[src/rtl/trigger_transmitter.sv]
// Trigger transmitter: queues tagged trigger requests in a small FIFO and
// serializes each as a 3-bit frame (start bit, tag[1], tag[0]) on o_trig.
module trigger_transmitter #(
  parameter int DEPTH = 4,
  parameter int CNTW  = 16
) (
  input  logic            i_clock,
  input  logic            i_reset,
  input  logic            i_trig_req,
  input  logic            i_clr_err,
  output logic            o_trig,
  output logic            o_accept,
  output logic [1:0]      o_accept_tag,
  output logic            o_full,
  output logic            o_busy,
  output logic            o_overflow,
  output logic [CNTW-1:0] o_sent_cnt
);

  localparam int AW = $clog2(DEPTH);
  localparam int CW = AW + 1;
  localparam logic [CW-1:0] FULL_CNT = CW'(DEPTH);

  typedef enum logic [1:0] {S_IDLE, S_SB, S_B1, S_B0} state_t;

  state_t            r_state;
  logic [1:0]        r_mem [DEPTH];
  logic [AW-1:0]     r_wptr;
  logic [AW-1:0]     r_rptr;
  logic [CW-1:0]     r_count;
  logic [1:0]        r_tag;
  logic [1:0]        r_shift;
  logic              r_trig;
  logic              r_accept;
  logic [1:0]        r_accept_tag;
  logic              r_full;
  logic              r_busy;
  logic              r_overflow;
  logic [CNTW-1:0]   r_sent_cnt;

  logic              w_empty;
  logic              w_push;
  logic              w_pop;
  logic              w_reject;
  logic [CW-1:0]     w_count_nxt;

  // Full comes from the registered occupancy, so a same-edge pop never frees room for a push.
  assign w_empty  = (r_count == {CW{1'b0}});
  assign w_push   = i_trig_req & ~r_full & ~i_reset;
  assign w_reject = i_trig_req & r_full;
  assign w_pop    = ~w_empty & ((r_state == S_IDLE) | (r_state == S_B0));

  // Next FIFO occupancy from this edge's push/pop pair.
  always_comb begin
    w_count_nxt = r_count;
    case ({w_push, w_pop})
      2'b10:   w_count_nxt = r_count + CW'(1);
      2'b01:   w_count_nxt = r_count - CW'(1);
      default: w_count_nxt = r_count;
    endcase
  end

  // FIFO storage; contents need no reset since occupancy gates every read.
  always_ff @(posedge i_clock) begin
    if (w_push) begin
      r_mem[r_wptr] <= r_tag;
    end
  end

  // FIFO pointers, occupancy and the derived Full/Busy flags.
  always_ff @(posedge i_clock) begin
    if (i_reset) begin
      r_wptr  <= {AW{1'b0}};
      r_rptr  <= {AW{1'b0}};
      r_count <= {CW{1'b0}};
      r_full  <= 1'b0;
      r_busy  <= 1'b0;
    end else begin
      if (w_push) r_wptr <= r_wptr + AW'(1);
      if (w_pop)  r_rptr <= r_rptr + AW'(1);
      r_count <= w_count_nxt;
      r_full  <= (w_count_nxt == FULL_CNT);
      r_busy  <= (r_state == S_SB) | (r_state == S_B1) | ~w_empty |
                 (w_count_nxt != {CW{1'b0}});
    end
  end

  // Tag generator, accept handshake and sticky overflow (set beats clear).
  always_ff @(posedge i_clock) begin
    if (i_reset) begin
      r_tag        <= 2'b00;
      r_accept     <= 1'b0;
      r_accept_tag <= 2'b00;
      r_overflow   <= 1'b0;
    end else begin
      r_accept <= w_push;
      if (w_push) begin
        r_tag        <= r_tag + 2'd1;
        r_accept_tag <= r_tag;
      end
      if (w_reject)       r_overflow <= 1'b1;
      else if (i_clr_err) r_overflow <= 1'b0;
    end
  end

  // Serializer: o_trig is loaded with the bit belonging to the state being entered.
  always_ff @(posedge i_clock) begin
    if (i_reset) begin
      r_state    <= S_IDLE;
      r_trig     <= 1'b0;
      r_shift    <= 2'b00;
      r_sent_cnt <= {CNTW{1'b0}};
    end else begin
      case (r_state)
        S_IDLE: begin
          if (!w_empty) begin
            r_state <= S_SB;
            r_trig  <= 1'b1;
            r_shift <= r_mem[r_rptr];
          end else begin
            r_trig  <= 1'b0;
          end
        end
        S_SB: begin
          r_state <= S_B1;
          r_trig  <= r_shift[1];
        end
        S_B1: begin
          r_state <= S_B0;
          r_trig  <= r_shift[0];
        end
        S_B0: begin
          r_sent_cnt <= r_sent_cnt + CNTW'(1);
          if (!w_empty) begin
            r_state <= S_SB;
            r_trig  <= 1'b1;
            r_shift <= r_mem[r_rptr];
          end else begin
            r_state <= S_IDLE;
            r_trig  <= 1'b0;
          end
        end
        default: begin
          r_state <= S_IDLE;
          r_trig  <= 1'b0;
        end
      endcase
    end
  end

  assign o_trig       = r_trig;
  assign o_accept     = r_accept;
  assign o_accept_tag = r_accept_tag;
  assign o_full       = r_full;
  assign o_busy       = r_busy;
  assign o_overflow   = r_overflow;
  assign o_sent_cnt   = r_sent_cnt;

endmodule

[config.mk]
export PLATFORM = asap7
export DESIGN_NAME = trigger_transmitter
export DESIGN_NICKNAME = d
export VERILOG_FILES = /design/src/rtl/trigger_transmitter.sv
export SDC_FILE = /design/constraint.sdc
export NUM_CORES = 1
export LEC_CHECK = 0
export BUFFER_PORTS_ARGS = -buffer_cell BUFx2_ASAP7_75t_R
export CORE_MARGIN = 0.5
export CORE_UTILIZATION = 30
export CORNER = BC
export DETAILED_ROUTE_END_ITERATION = 8
export PLACE_DENSITY = 0.53
export SETUP_SLACK_MARGIN = 10.0
export SYNTH_ARGS = -nofsm -noshare
export SYNTH_HDL_FRONTEND = slang
export SYNTH_SLANG_ARGS = --single-unit
[constraint.sdc]
# times in ps, capacitances in fF
create_clock -name i_clock -period 250 [get_ports i_clock]
set_input_delay 12.5 -clock i_clock [delete_from_list [all_inputs] [get_ports i_clock]]
set_output_delay 12.5 -clock i_clock [all_outputs]
set_load 1 [all_outputs]
## Yosys cells after proc, flatten, opt, wreduce, memory -nomap -nowiden

Memories as Yosys holds them, arrays and structs flattened. A register that Yosys moved wholly into a read port is not among the register bits.
Index checks and enable logic that the tools add are counted.

- Eq/ne operators: 7
- Mux-type cells: 10
- Add/sub/neg operators: 6
- Reduce and logical (&&, ||, !) cells: 6
- Bitwise operators: 11

Operators with widths:

| operator | number |
|---|---|
| 16-bit by 1-bit adder with 16-bit output (second input constant) | 1 |
| 2-bit case mux with 4 select lines | 1 |
| 2-bit by 1-bit adder with 2-bit output (second input constant) | 3 |
| 2-bit == test (second input constant) | 3 |
| 1-bit 2-to-1 mux | 6 |
| 3-bit case mux with 2 select lines | 1 |
| 1-bit AND | 4 |
| 2-bit by 1-bit == test with 1-bit output (second input constant) | 2 |
| 1-bit OR | 4 |
| 3-bit by 1-bit adder with 3-bit output (second input constant) | 1 |
| 3-bit == test (second input constant) | 1 |
| 3-bit zero test | 1 |
| 1-bit NOT | 3 |
| 1-bit case mux with 3 select lines | 1 |
| 3-bit nonzero test | 1 |
| 3-bit by 1-bit subtractor with 3-bit output (second input constant) | 1 |
| 2-bit zero test | 1 |
| 2-bit 2-to-1 mux | 1 |
| 2-bit != test (second input constant) | 1 |
| 2-bit AND reduction | 1 |
| 2-bit nonzero test | 1 |
| 2-bit OR reduction | 1 |

- Bits in writable memories: 8
- Register bits: 34
- Memories kept: 1
- Output and inout bits: 23
- Logic and storage cells: 53
- Bits of input ports: 4

Memories:

| memory | depth | bits a word | rd ports | clocked after Yosys merged registers in | write ports | RTL line | source |
|---|---|---|---|---|---|---|---|
| r_mem | 4 | 2 | 1 | 1 | 1 | 27 | `logic [1:0] r_mem [DEPTH];` |

## Longest topological paths before layout

Gate-level depths: netlist (run 1).

- Word-level depth: 7
- Mapped depth: 9
- Depth with buffers taken out: 8

## Least setup slack after synthesis (run 1)

No wires, ideal clock.

- Kind: register -> register
- From: register r_count[0]
- To: register r_full, in the netlist o_full
- Buffers on the path: 1
- Arrival: 215.5 ps
- Cell stages (with the launch flop): 9
- Setup time: 14.3 ps
- Data required time: 235.7 ps
- Setup slack: 20.2 ps
- Clock period less this slack: 229.8 ps
- Cell sequence: DFFHQNx1 > AND3x1 > OR2x2 > BUFx3 > OR2x2 > FAx1 > AND3x1 > OR4x1 > AOI22x1

- Cells in the longest elaborated chain, start to end: 6
- Elaborated cells between the ends (all ways): 9
- Those cells by class: add/sub: 2; eq/ne: 3; mux: 1; bitwise: 2; reduce/logical: 1

RTL lines:

| element | RTL line | source |
|---|---|---|
| start: declaration | 30 | `logic [CW-1:0] r_count;` |
| start signal: assignment | 75 | `r_count <= {CW{1'b0}};` |
| start signal: assignment | 81 | `r_count <= w_count_nxt;` |
| 3-bit zero test | 48 | `assign w_empty = (r_count == {CW{1'b0}});` |
| 1-bit NOT | 51 | `assign w_pop = ~w_empty & ((r_state == S_IDLE) \| (r_state == S_B0));` |
| 1-bit AND | 51 |  |
| 2-bit by 1-bit == test with 1-bit output / 2-bit == test (equally long branches) | 56 | `case ({w_push, w_pop})` |
| 3-bit case mux with 2 select lines (*) | 56 |  |
| 3-bit == test (*) | 82 | `r_full <= (w_count_nxt == FULL_CNT);` |
| end signal: assignment | 82 |  |
| end: declaration | 36 | `logic r_full;` |

Every way passes the cells marked *; elsewhere a longest branch is shown, timed or not.
A chain may end at the register's enable or synchronous reset.

## Worst setup path in the final report (run 1)

- From: register r_state[1]
- To: register r_full, in the netlist o_full

- Cells in the longest elaborated chain, start to end: 6
- Elaborated cells between the ends (all ways): 8
- Those cells by class: eq/ne: 4; mux: 1; bitwise: 2; reduce/logical: 1

RTL lines:

| element | RTL line | source |
|---|---|---|
| start: declaration | 26 | `state_t r_state;` |
| start signal: assignment | 109 | `r_state <= S_IDLE;` |
| start signal: assignment | 117 | `r_state <= S_SB;` |
| start signal: assignment | 125 | `r_state <= S_B1;` |
| 2-bit == test / 2-bit zero test (equally long branches) | 51 |  |
| 1-bit OR (*) | 51 |  |
| 1-bit AND (*) | 51 |  |
| 2-bit by 1-bit == test with 1-bit output / 2-bit == test (equally long branches) | 56 |  |
| 3-bit case mux with 2 select lines (*) | 56 |  |
| 3-bit == test (*) | 82 |  |

Marks and branches as above.

==> impl_metrics.py, run 1 <==
metrics = {
    "final_layout": {
        "synthToLayoutAreaGrowth_pct": 16.3,
        "final_util": 0.352,
        "drive_above_1_share": 0.365,
        "fin_nets": 264,
        "layout.cells.non_filler": 332,
        "antenna_cells": 0,
    },
    "logic_synthesis": {
        "synth_warnings": 1,
        "synth_most_common_cell": "DFFHQNx1",
        "yosys.area.top_type": "DFFHQNx1",
        "netlist.area_leader.share": 0.448,
        "synth-seq-cells": 44,
        "synth-main-ff-cell": "DFFHQNx1",
        "synthArstFlopShare": 0,
        "postSynthAreaPerCell_sq_um": 0.128,
        "synthCells": 224,
        "seq_area_frac_synth": 0.448,
        "synth_common_cells": "DFFHQNx1, INVx1, NAND2x1",
        "syn_nets": 229,
        "netlist_area_sq_um": 28.6,
        "yosysUniqueCellTypes": 30,
        "ys_top_cells_by_area": "DFFHQNx1, NAND2x1, INVx1",
    },
    "power": {
        "peakVddDrop_mv": 5.88,
        "p_per_area_mw_per_mm2": 27600,
        "power.clock.fraction": 0.138,
        "p_comb_frac": 0.394,
        "p_sw_uw": 301,
        "p_int_uw": 617,
        "p_seq_frac": 0.469,
        "p_leak_nw": 20.4,
        "switching_share": 0.328,
    },
    "routing": {
        "post_drt_wl_per_cell_um": 1.27,
        "via_per_inst": 5.37,
        "drc": 0,
        "ant_nets": 0,
        "drt_iter0_drc": 39,
        "dr.pass1.iters": 2,
        "wl_um": 423,
        "vias": 1783,
    },
    "place": {
        "dp.cells": 320,
        "hpwl_um": 311,
        "gp_congestion": 0.475,
        "io_buffer_count": 26,
    },
    "setup_path": {
        "cp_common_cell": "OR2x2",
        "arrival_ps": 258,
        "path_class": "reg2reg",
        "startpoint": "r_state[1]",
        "worst_setup_path_end_kind": "register",
        "worstPathCellList": "XOR2x2 > OR2x2 > OR2x2 > FAx1 > NOR3x1 > OR4x1 > AOI22x1",
        "rr_startpoint": "r_state[1]",
        "critPathMaxStageDelay_ps": 60,
        "crit_path_max_fanout": 7,
        "start_kind": "register",
        "cp_slowest_cell": "DFFHQNx1",
        "crit_required_ps": 284,
    },
    "floorplanning": {
        "die_h_um": 10.8,
        "io_pins": 27,
        "fp.coreArea_sq_um": 94.5,
        "design.die.area_sq_um": 116,
        "rows": 36,
        "initial_core_util": 0.303,
        "die_w_um": 10.8,
    },
    "flow_run": {
        "max_cap_viol_count": 0,
    },
    "cts": {
        "cts_inserted_buffers": 5,
        "cts_max_path_buffers": 2,
        "cts_setup_buffers": 0,
        "clk_pin_slew_ps": 32,
        "cts_root_buf": "BUFx2",
        "cts.sinks": 44,
        "cts_tree": "built",
        "cts-htree-levels": 2,
        "worstSkewPairLatency_ps": 42,
    },
    "timing": {
        "report.final.slew_viol_count": 0,
        "finalClockSkew_ps": 3.95,
        "rsz0062_at_grt": "no",
        "worst-slew-pin-transition_ps": 111,
        "post-route-min-period_ps": 224,
        "post-route-period-util": 0.894,
        "fmax_mhz": 4470,
        "max-slew-margin-rel": 0.654,
        "setup_viol": 0,
        "setup_tns_ps": 0,
        "finalHoldViolations": 0,
    },
    "min_path": {
        "hp-start": "i_reset",
        "hp-class": "in2reg",
    },
    "global_routing": {
        "grt_max_degree": 24,
        "grt_pass1_wl_um": 681,
        "grt_usage": 0.0474,
        "grt_pass1_vias": 1632,
        "overflow": 0,
    },
    "outcome": {
        "status": "complete, no violations",
    },
}
==> path summary, 6_finish.rpt <==
| path | cells after the start | endpoint | slack (ps) |
|---|---|---|---|
| worst max-delay path | 7 | o_full | 26 |
| worst min-delay path | 4 | r_count[2] | 1 |
| worst max register to register | 7 | o_full | 26 |
| worst min register to register | 2 | r_mem[3][1] | 46 |
==> power by group through the flow <==
stage               Combinational [mW]  Clock, mW  Sequential (mW)
finish                           0.361      0.126            0.430
global placement                 0.359          0            0.443
global route                     0.379      0.135            0.435
floorplan                        0.337          0            0.427
detailed placement               0.359          0            0.442
CTS                              0.364      0.129            0.431
==> cells in the final DEF, fill, tap and decap left out, drive strengths merged <==
| cell type | Yosys | routed |
|---|---|---|
| OR3 | 13 | 13 |
| NOR2 | 6 | 6 |
| OR2 | 8 | 8 |
| NOR3 | 1 | 1 |
| AOI22 | 1 | 1 |
| BUF | 7 | 40 |
| AO22 | 1 | 1 |
| MAJ | 1 | 1 |
| AND2 | 11 | 11 |
| OA211 | 7 | 7 |
| INV | 39 | 42 |
| OR4 | 1 | 1 |
| DFFHQN | 44 | 44 |
| OA21 | 12 | 12 |
| XNOR2 | 8 | 8 |
| OR5 | 3 | 3 |
| FA | 1 | 1 |
| OAI21 | 6 | 6 |
| XOR2 | 1 | 1 |
| NAND2 | 28 | 28 |
| AO21 | 6 | 6 |
| AND3 | 19 | 19 |
==> stage by stage <==
stage / power (mW) / setup WS [ps] / hold slack, ps / area, sq um
4_1_cts: 0.924 / 25.7 / 1.25 / 33.3
3_3_place_gp: 0.802 / 28.4 / 29.8 / 32.4
3_5_place_dp: 0.802 / 27.3 / 29.4 / 32.4
2_1_floorplan: 0.765 / 20.2 / 8.81 / 28.6
6_report: 0.918 / 26.5 / 1.11 / 33.3
5_1_grt: 0.949 / 18.6 / 1.32 / 33.3
==> what timing repair did <==
item,in CTS,in global routing
hold endpoints to repair,5,0
resized for setup,0,0
hold buffers,4,0
==> sequential cells by signal, indices dropped and copies added, names as in the netlist <==
signal	cells
o_busy	1
r_state	2
r_mem	8
o_accept_tag	2
o_trig	1
o_sent_cnt	16
r_wptr	2
o_full	1
r_rptr	2
r_tag	2
r_shift	2
o_accept	1
o_overflow	1
r_count	3
==> cells by family after synthesis <==
family,synth area share
flops,0.448
xor+xnor,0.0509
compound gates,0.124
fa+ha+maj,0.0117
simple gates,0.283
buf+inv,0.0825
==> cell type report <==
cell class	instances	area, sq um
Multi-Input combinational cell	134	13.4
Clock inverter	3	0.219
Fill cell	471	61.2
Tap cell	72	2.10
Clock buffer	5	0.365
Timing Repair Buffer	35	2.62
Inverter	39	1.72
Sequential cell	44	12.8
==> metal layers <==
metal | GRT usage | wire, um | up-vias
M1 | - | - | 780
M2 | 0.104 | 188 | 939
M3 | 0.0939 | 202 | 45
M4 | 0.0190 | 22 | 19
M5 | 0.0145 | 9 | 0
M6 | 0 | 0 | 0
M7 | 0 | 0 | -
==> critical path, delay by kind of cell, from the launching register on <==
kind / cells / cell delay, ps
AOI/OAI and AO/OA: 1 / 12
xor gates and xnor gates: 1 / 33
adders and majority gates: 1 / 23
DFF: 1 / 60
and+or+nand+nor: 4 / 88
No activity file was read; power rests on OpenSTA's default activity.
==> inputs of run 2 (changes only) <==
==> constraint.sdc (replaced) <==
# times in ps, capacitances in fF
create_clock -name i_clock -period 240 [get_ports i_clock]
set_input_delay 12 -clock i_clock [delete_from_list [all_inputs] [get_ports i_clock]]
set_output_delay 12 -clock i_clock [all_outputs]
set_load 1 [all_outputs]
==> run 2 against run 1 <==
Via count rose by 1.3%; utilization rose by 0.76 points; power rose by 11%; flip-flop and latch count did not move; count of clock-buffer cells in the layout rose by 2; highest routed layer unchanged.
==> impl_metrics.py, run 2 (synthesis gave the netlist of run 1 again) <==
metrics = {
    "setup_path": {
        "arrival_ps": 254,
        "crit_required_ps": 276,
        "cp_top_family": "simple AND/OR/NAND/NOR gates",
        "crit_path_max_fanout": 7,
        "start_kind": "register",
        "path_depth": 6,
        "r2r_slack_ps": 21,
        "r2r_cells": 6,
        "critPathMaxStageDelay_ps": 52,
        "cp_slowest_cell": "DFFHQNx2",
        "path_class": "reg2reg",
        "worst_setup_path_end_kind": "register",
        "worstPathBufferInverterCount": 1,
        "worstPathCellList": "BUFx3 > OR5x2 > OR3x1 > OR3x2 > OAI21x1 > AND3x2",
    },
    "timing": {
        "worst-slew-pin-transition_ps": 67.0,
        "hold_ws_ps": 2.27,
        "max-slew-margin-rel": 0.791,
        "fmax_mhz": 4570,
        "finalHoldViolations": 0,
        "finalClockSkew_ps": 4.85,
        "post-route-min-period_ps": 219,
        "setup_tns_ps": 0,
        "report.final.slew_viol_count": 0,
        "rsz0062_at_grt": "no",
        "post-route-period-util": 0.912,
        "setup_viol": 0,
    },
    "power": {
        "switching_share": 0.309,
        "peakVddDrop_mv": 5.00,
        "p_per_area_mw_per_mm2": 30000,
        "p_int_uw": 705,
        "p_seq_frac": 0.436,
        "p_leak_nw": 21.3,
        "p_sw_uw": 315,
        "p_comb_frac": 0.383,
        "power.clock.fraction": 0.180,
    },
    "floorplanning": {
        "design.die.area_sq_um": 116,
        "fp.coreArea_sq_um": 94.5,
        "die_h_um": 10.8,
        "initial_core_util": 0.303,
        "die_w_um": 10.8,
        "io_pins": 27,
        "rows": 36,
    },
    "routing": {
        "drc": 0,
        "vias": 1806,
        "via_per_inst": 5.38,
        "wl_um": 411,
        "dr.pass1.iters": 2,
        "drt_iter0_drc": 28,
        "ant_nets": 0,
        "post_drt_wl_per_cell_um": 1.22,
    },
    "cts": {
        "cts_max_path_buffers": 2,
        "cts-htree-levels": 2,
        "clk_pin_slew_ps": 33,
        "worstSkewPairLatency_ps": 42,
        "cts.sinks": 44,
        "cts_tree": "built",
        "cts_root_buf": "BUFx2",
        "cts_inserted_buffers": 5,
    },
    "final_layout": {
        "drive_above_1_share": 0.379,
        "final_common_cell": "DFFHQNx1",
        "largest_reg_flops": 16,
        "fin_nets": 268,
        "synthToLayoutAreaGrowth_pct": 18.8,
        "antenna_cells": 0,
        "layout_common_cells": "DFFHQNx1, INVx1, BUFx2",
    },
    "place": {
        "io_buffer_count": 26,
        "gp_congestion": 0.486,
        "hpwl_um": 311,
    },
    "flow_run": {
        "max_cap_viol_count": 0,
    },
    "global_routing": {
        "grt_max_degree": 23,
        "overflow": 0,
        "grt_pass1_wl_um": 703,
        "grt_pass1_vias": 1704,
        "grt_usage": 0.0480,
    },
    "outcome": {
        "status": "complete, no violations",
    },
    "min_path": {
        "whs_path_depth": 4,
        "hp-class": "in2reg",
    },
}
[run 2: cell types whose count changed in the layout (fill, tap and decap cells not counted)]
cell,previous run,this run
BUFx3,5,9
INVx3,3,0
BUFx12,0,2
DFFHQNx1,44,43
DFFHQNx2,0,1
INVx5,0,1
[run 2: final cells by class]
class                      count  area [sq um]
clock buffer                   7         0.831
clock inverter                 1         0.102
fill                         456          60.5
inverter                      39          1.72
multi-input combinational    134          13.4
sequential                    44          12.8
tap                           72          2.10
timing repair buffer          39          2.97
[run 2: path summary, 6_finish.rpt]
| path | to | from |
|---|---|---|
| worst max-delay path | o_sent_cnt[12] | r_state[1] |
| worst min-delay path | r_count[2] | i_reset |
| worst max register to register | o_sent_cnt[12] | r_state[1] |
| worst min register to register | r_mem[3][1] | r_mem[3][1] |
[run 2: worst reg2reg max path, stage delays in order, from the launching register on]
cell and delay (ps):
DFFHQNx2 52, BUFx3 20, OR5x2 47, OR3x1 32, OR3x2 31, OAI21x1 10, AND3x2 21
[run 2: timing repair]
action	CTS	global route
resized for setup	0	1
hold buffers	4	0
setup buffers	0	2
hold endpoints to repair	5	0
endpoints found under the setup margin	0	2
[run 2: metrics by stage]
stage	area, sq um	utilization	power (mW)	std cells	setup slack [ps]
finish	34.0	0.360	1.02	336	21.2
global route	34.0	0.360	1.06	336	16.6
detailed placement	32.6	0.345	0.839	322	18.0
floorplan	28.6	-	0.796	224	10.2
CTS	33.8	0.358	1.02	334	13.1
global placement	32.6	0.345	0.839	322	18.7
[run 2: per-layer routing]
layer | share of wire | GRT usage | vias to the layer above | wire, um
M1 | - | - | 786 | -
M2 | 0.45 | 0.114 | 948 | 183
M3 | 0.47 | 0.0920 | 54 | 195
M4 | 0.058 | 0.0169 | 18 | 24
M5 | 0.022 | 0.0126 | 0 | 9
M6 | 0 | 0 | 0 | 0
M7 | 0 | 0 | - | 0
[run 2: power by group through the flow]
stage / Clock, mW / Sequential (mW) / Combinational, mW
final: 0.184 / 0.445 / 0.391
after global routing: 0.195 / 0.449 / 0.413
after CTS: 0.187 / 0.448 / 0.383
after detailed placement: 0 / 0.459 / 0.379
after global placement: 0 / 0.460 / 0.379
after floorplan: 0 / 0.445 / 0.351
==> inputs of run 3 (changes only) <==
--- a/config.mk
+++ b/config.mk
@@ -5,12 +5,13 @@
 export SDC_FILE = /design/constraint.sdc
 export NUM_CORES = 1
 export LEC_CHECK = 0
-export BUFFER_PORTS_ARGS = -buffer_cell BUFx2_ASAP7_75t_R
+export CORE_ASPECT_RATIO = 0.9
 export CORE_MARGIN = 0.5
 export CORE_UTILIZATION = 30
 export CORNER = BC
 export DETAILED_ROUTE_END_ITERATION = 8
-export PLACE_DENSITY = 0.53
+export DONT_BUFFER_PORTS = 1
+export PLACE_DENSITY = 0.52
 export SETUP_SLACK_MARGIN = 10.0
 export SYNTH_ARGS = -nofsm -noshare
 export SYNTH_HDL_FRONTEND = slang
==> run 3 against run 2 <==
Flip-flop and latch count stayed put; fmax rose by 0.45%; count of clock-buffer cells in the layout is 1 higher; clock skew is 0.75 ps lower; combinational power decreased by 4%; utilization decreased by 1.3 points; sequential share of layout area grew 1.7 points; critical endpoint is now o_full; highest routed layer unchanged.
==> impl_metrics.py, run 3 (synthesis gave the netlist of run 1 again) <==
metrics = {
    "cts": {
        "cts_tree": "built",
        "clk_pin_slew_ps": 32,
        "worstSkewPairLatency_ps": 41,
        "cts.sinks": 44,
        "cts_inserted_buffers": 5,
        "cts_max_path_buffers": 2,
        "cts_hold_buf": 7,
        "cts-htree-levels": 2,
        "cts_setup_buffers": 0,
        "ctsResizeCount": 0,
        "cts_root_buf": "BUFx2",
    },
    "min_path": {
        "hp-start": "i_reset",
        "hp-class": "in2reg",
    },
    "routing": {
        "wl_um": 429,
        "dr.pass1.iters": 2,
        "drt_iter0_drc": 43,
        "via_per_inst": 5.64,
        "ant_nets": 0,
        "post_drt_wl_per_cell_um": 1.39,
        "drc": 0,
        "vias": 1737,
    },
    "power": {
        "p_seq_frac": 0.416,
        "p_per_area_mw_per_mm2": 32800,
        "p_sw_uw": 315,
        "switching_share": 0.295,
        "peakVddDrop_mv": 6.33,
        "power.clock.fraction": 0.231,
        "p_int_uw": 753,
        "p_leak_nw": 20.2,
        "p_comb_frac": 0.353,
    },
    "floorplanning": {
        "initial_core_util": 0.306,
        "fp.coreArea_sq_um": 93.7,
        "die_w_um": 11.3,
        "design.die.area_sq_um": 116,
        "die_h_um": 10.3,
        "io_pins": 27,
        "rows": 34,
    },
    "setup_path": {
        "start_kind": "register",
        "r2r_slack_ps": 22,
        "arrival_ps": 248,
        "cp-endpoint": "o_full",
        "path_class": "reg2reg",
        "crit_required_ps": 270,
        "worst_setup_path_end_kind": "register",
        "startpoint": "r_state[1]",
        "crit_path_max_fanout": 5,
        "r2r_cells": 7,
        "rr_startpoint": "r_state[1]",
        "rr_endpoint": "o_full",
    },
    "global_routing": {
        "m3_usage": 0.0873,
        "grt_max_degree": 19,
        "grt_pass1_vias": 1628,
        "grt_usage": 0.0492,
        "use_m4": 0.0226,
        "grt_pass1_wl_um": 734,
        "grt.busiest_layer": "M2",
        "overflow": 0,
        "grt_use_m2": 0.120,
    },
    "timing": {
        "finalHoldViolations": 0,
        "rsz0062_at_grt": "no",
        "finalClockSkew_ps": 4.11,
        "worst-slew-pin-transition_ps": 94.6,
        "setup_tns_ps": 0,
        "fin_ws_ps": 22.2,
        "setup_viol": 0,
        "hold_ws_ps": 1.92,
        "report.final.slew_viol_count": 0,
        "post-route-min-period_ps": 218,
        "max-slew-margin-rel": 0.704,
        "fmax_mhz": 4590,
        "post-route-period-util": 0.908,
    },
    "place": {
        "io_buffer_count": 0,
        "post-place-ws_ps": 29.4,
        "gp_congestion": 0.524,
        "hpwl_um": 320,
    },
    "final_layout": {
        "final_common_cell": "DFFHQNx1",
        "synthToLayoutAreaGrowth_pct": 13.6,
        "drive_above_1_share": 0.313,
        "largest_reg_flops": 16,
        "final_util": 0.347,
        "fin_nets": 244,
        "antenna_cells": 0,
        "layout_common_cells": "DFFHQNx1, INVx1, NAND2x1",
    },
    "outcome": {
        "status": "complete, no violations",
    },
    "flow_run": {
        "max_cap_viol_count": 0,
    },
}
[run 3: per-stage QoR]
| stage | std cells | area [sq um] | power [mW] |
|---|---|---|---|
| 3_3_place_gp | 293 | 30.7 | 0.828 |
| 2_1_floorplan | 224 | 28.6 | 0.796 |
| 6_report | 308 | 32.5 | 1.07 |
| 3_5_place_dp | 293 | 30.7 | 0.826 |
| 4_1_cts | 308 | 32.5 | 1.08 |
| 5_1_grt | 308 | 32.5 | 1.11 |
[run 3: critical path, stage by stage, from the launching register on]
cell      delay, ps
DFFHQNx1         52
XOR2x2           29
OR2x2            18
OR2x2            18
FAx1             23
NOR3x1           18
OR4x1            34
AOI22x1          13
[run 3: layer usage]
layer / part of all wire / routed length [um]
M7: 0 / 0
M6: 0 / 0
M5: 0.021 / 9
M4: 0.079 / 34
M3: 0.44 / 188
M2: 0.46 / 197
[run 3: area by class of cell]
cell class,count,area [sq um]
Clock buffer,8,1.36
Timing Repair Buffer,15,1.21
Sequential cell,44,12.8
Inverter,39,1.72
Tap cell,68,1.98
Multi-Input combinational cell,134,13.4
Fill cell,455,61.1
[run 3: power groups by stage]
stage               combinational [mW]  clock, mW  sequential [mW]
CTS                              0.380      0.251            0.445
floorplan                        0.351          0            0.445
global placement                 0.372          0            0.456
finish                           0.377      0.247            0.444
global route                     0.398      0.259            0.449
detailed placement               0.370          0            0.456
[run 3: how the worst min path moves through the flow]
stage / end / cells after the start
3_5_place_dp: r_rptr[1] / 1
4_1_cts: r_state[0] / 4
6_report: r_state[0] / 4
5_1_grt: r_state[0] / 4
2_1_floorplan: r_rptr[1] / 1
3_3_place_gp: r_rptr[1] / 1
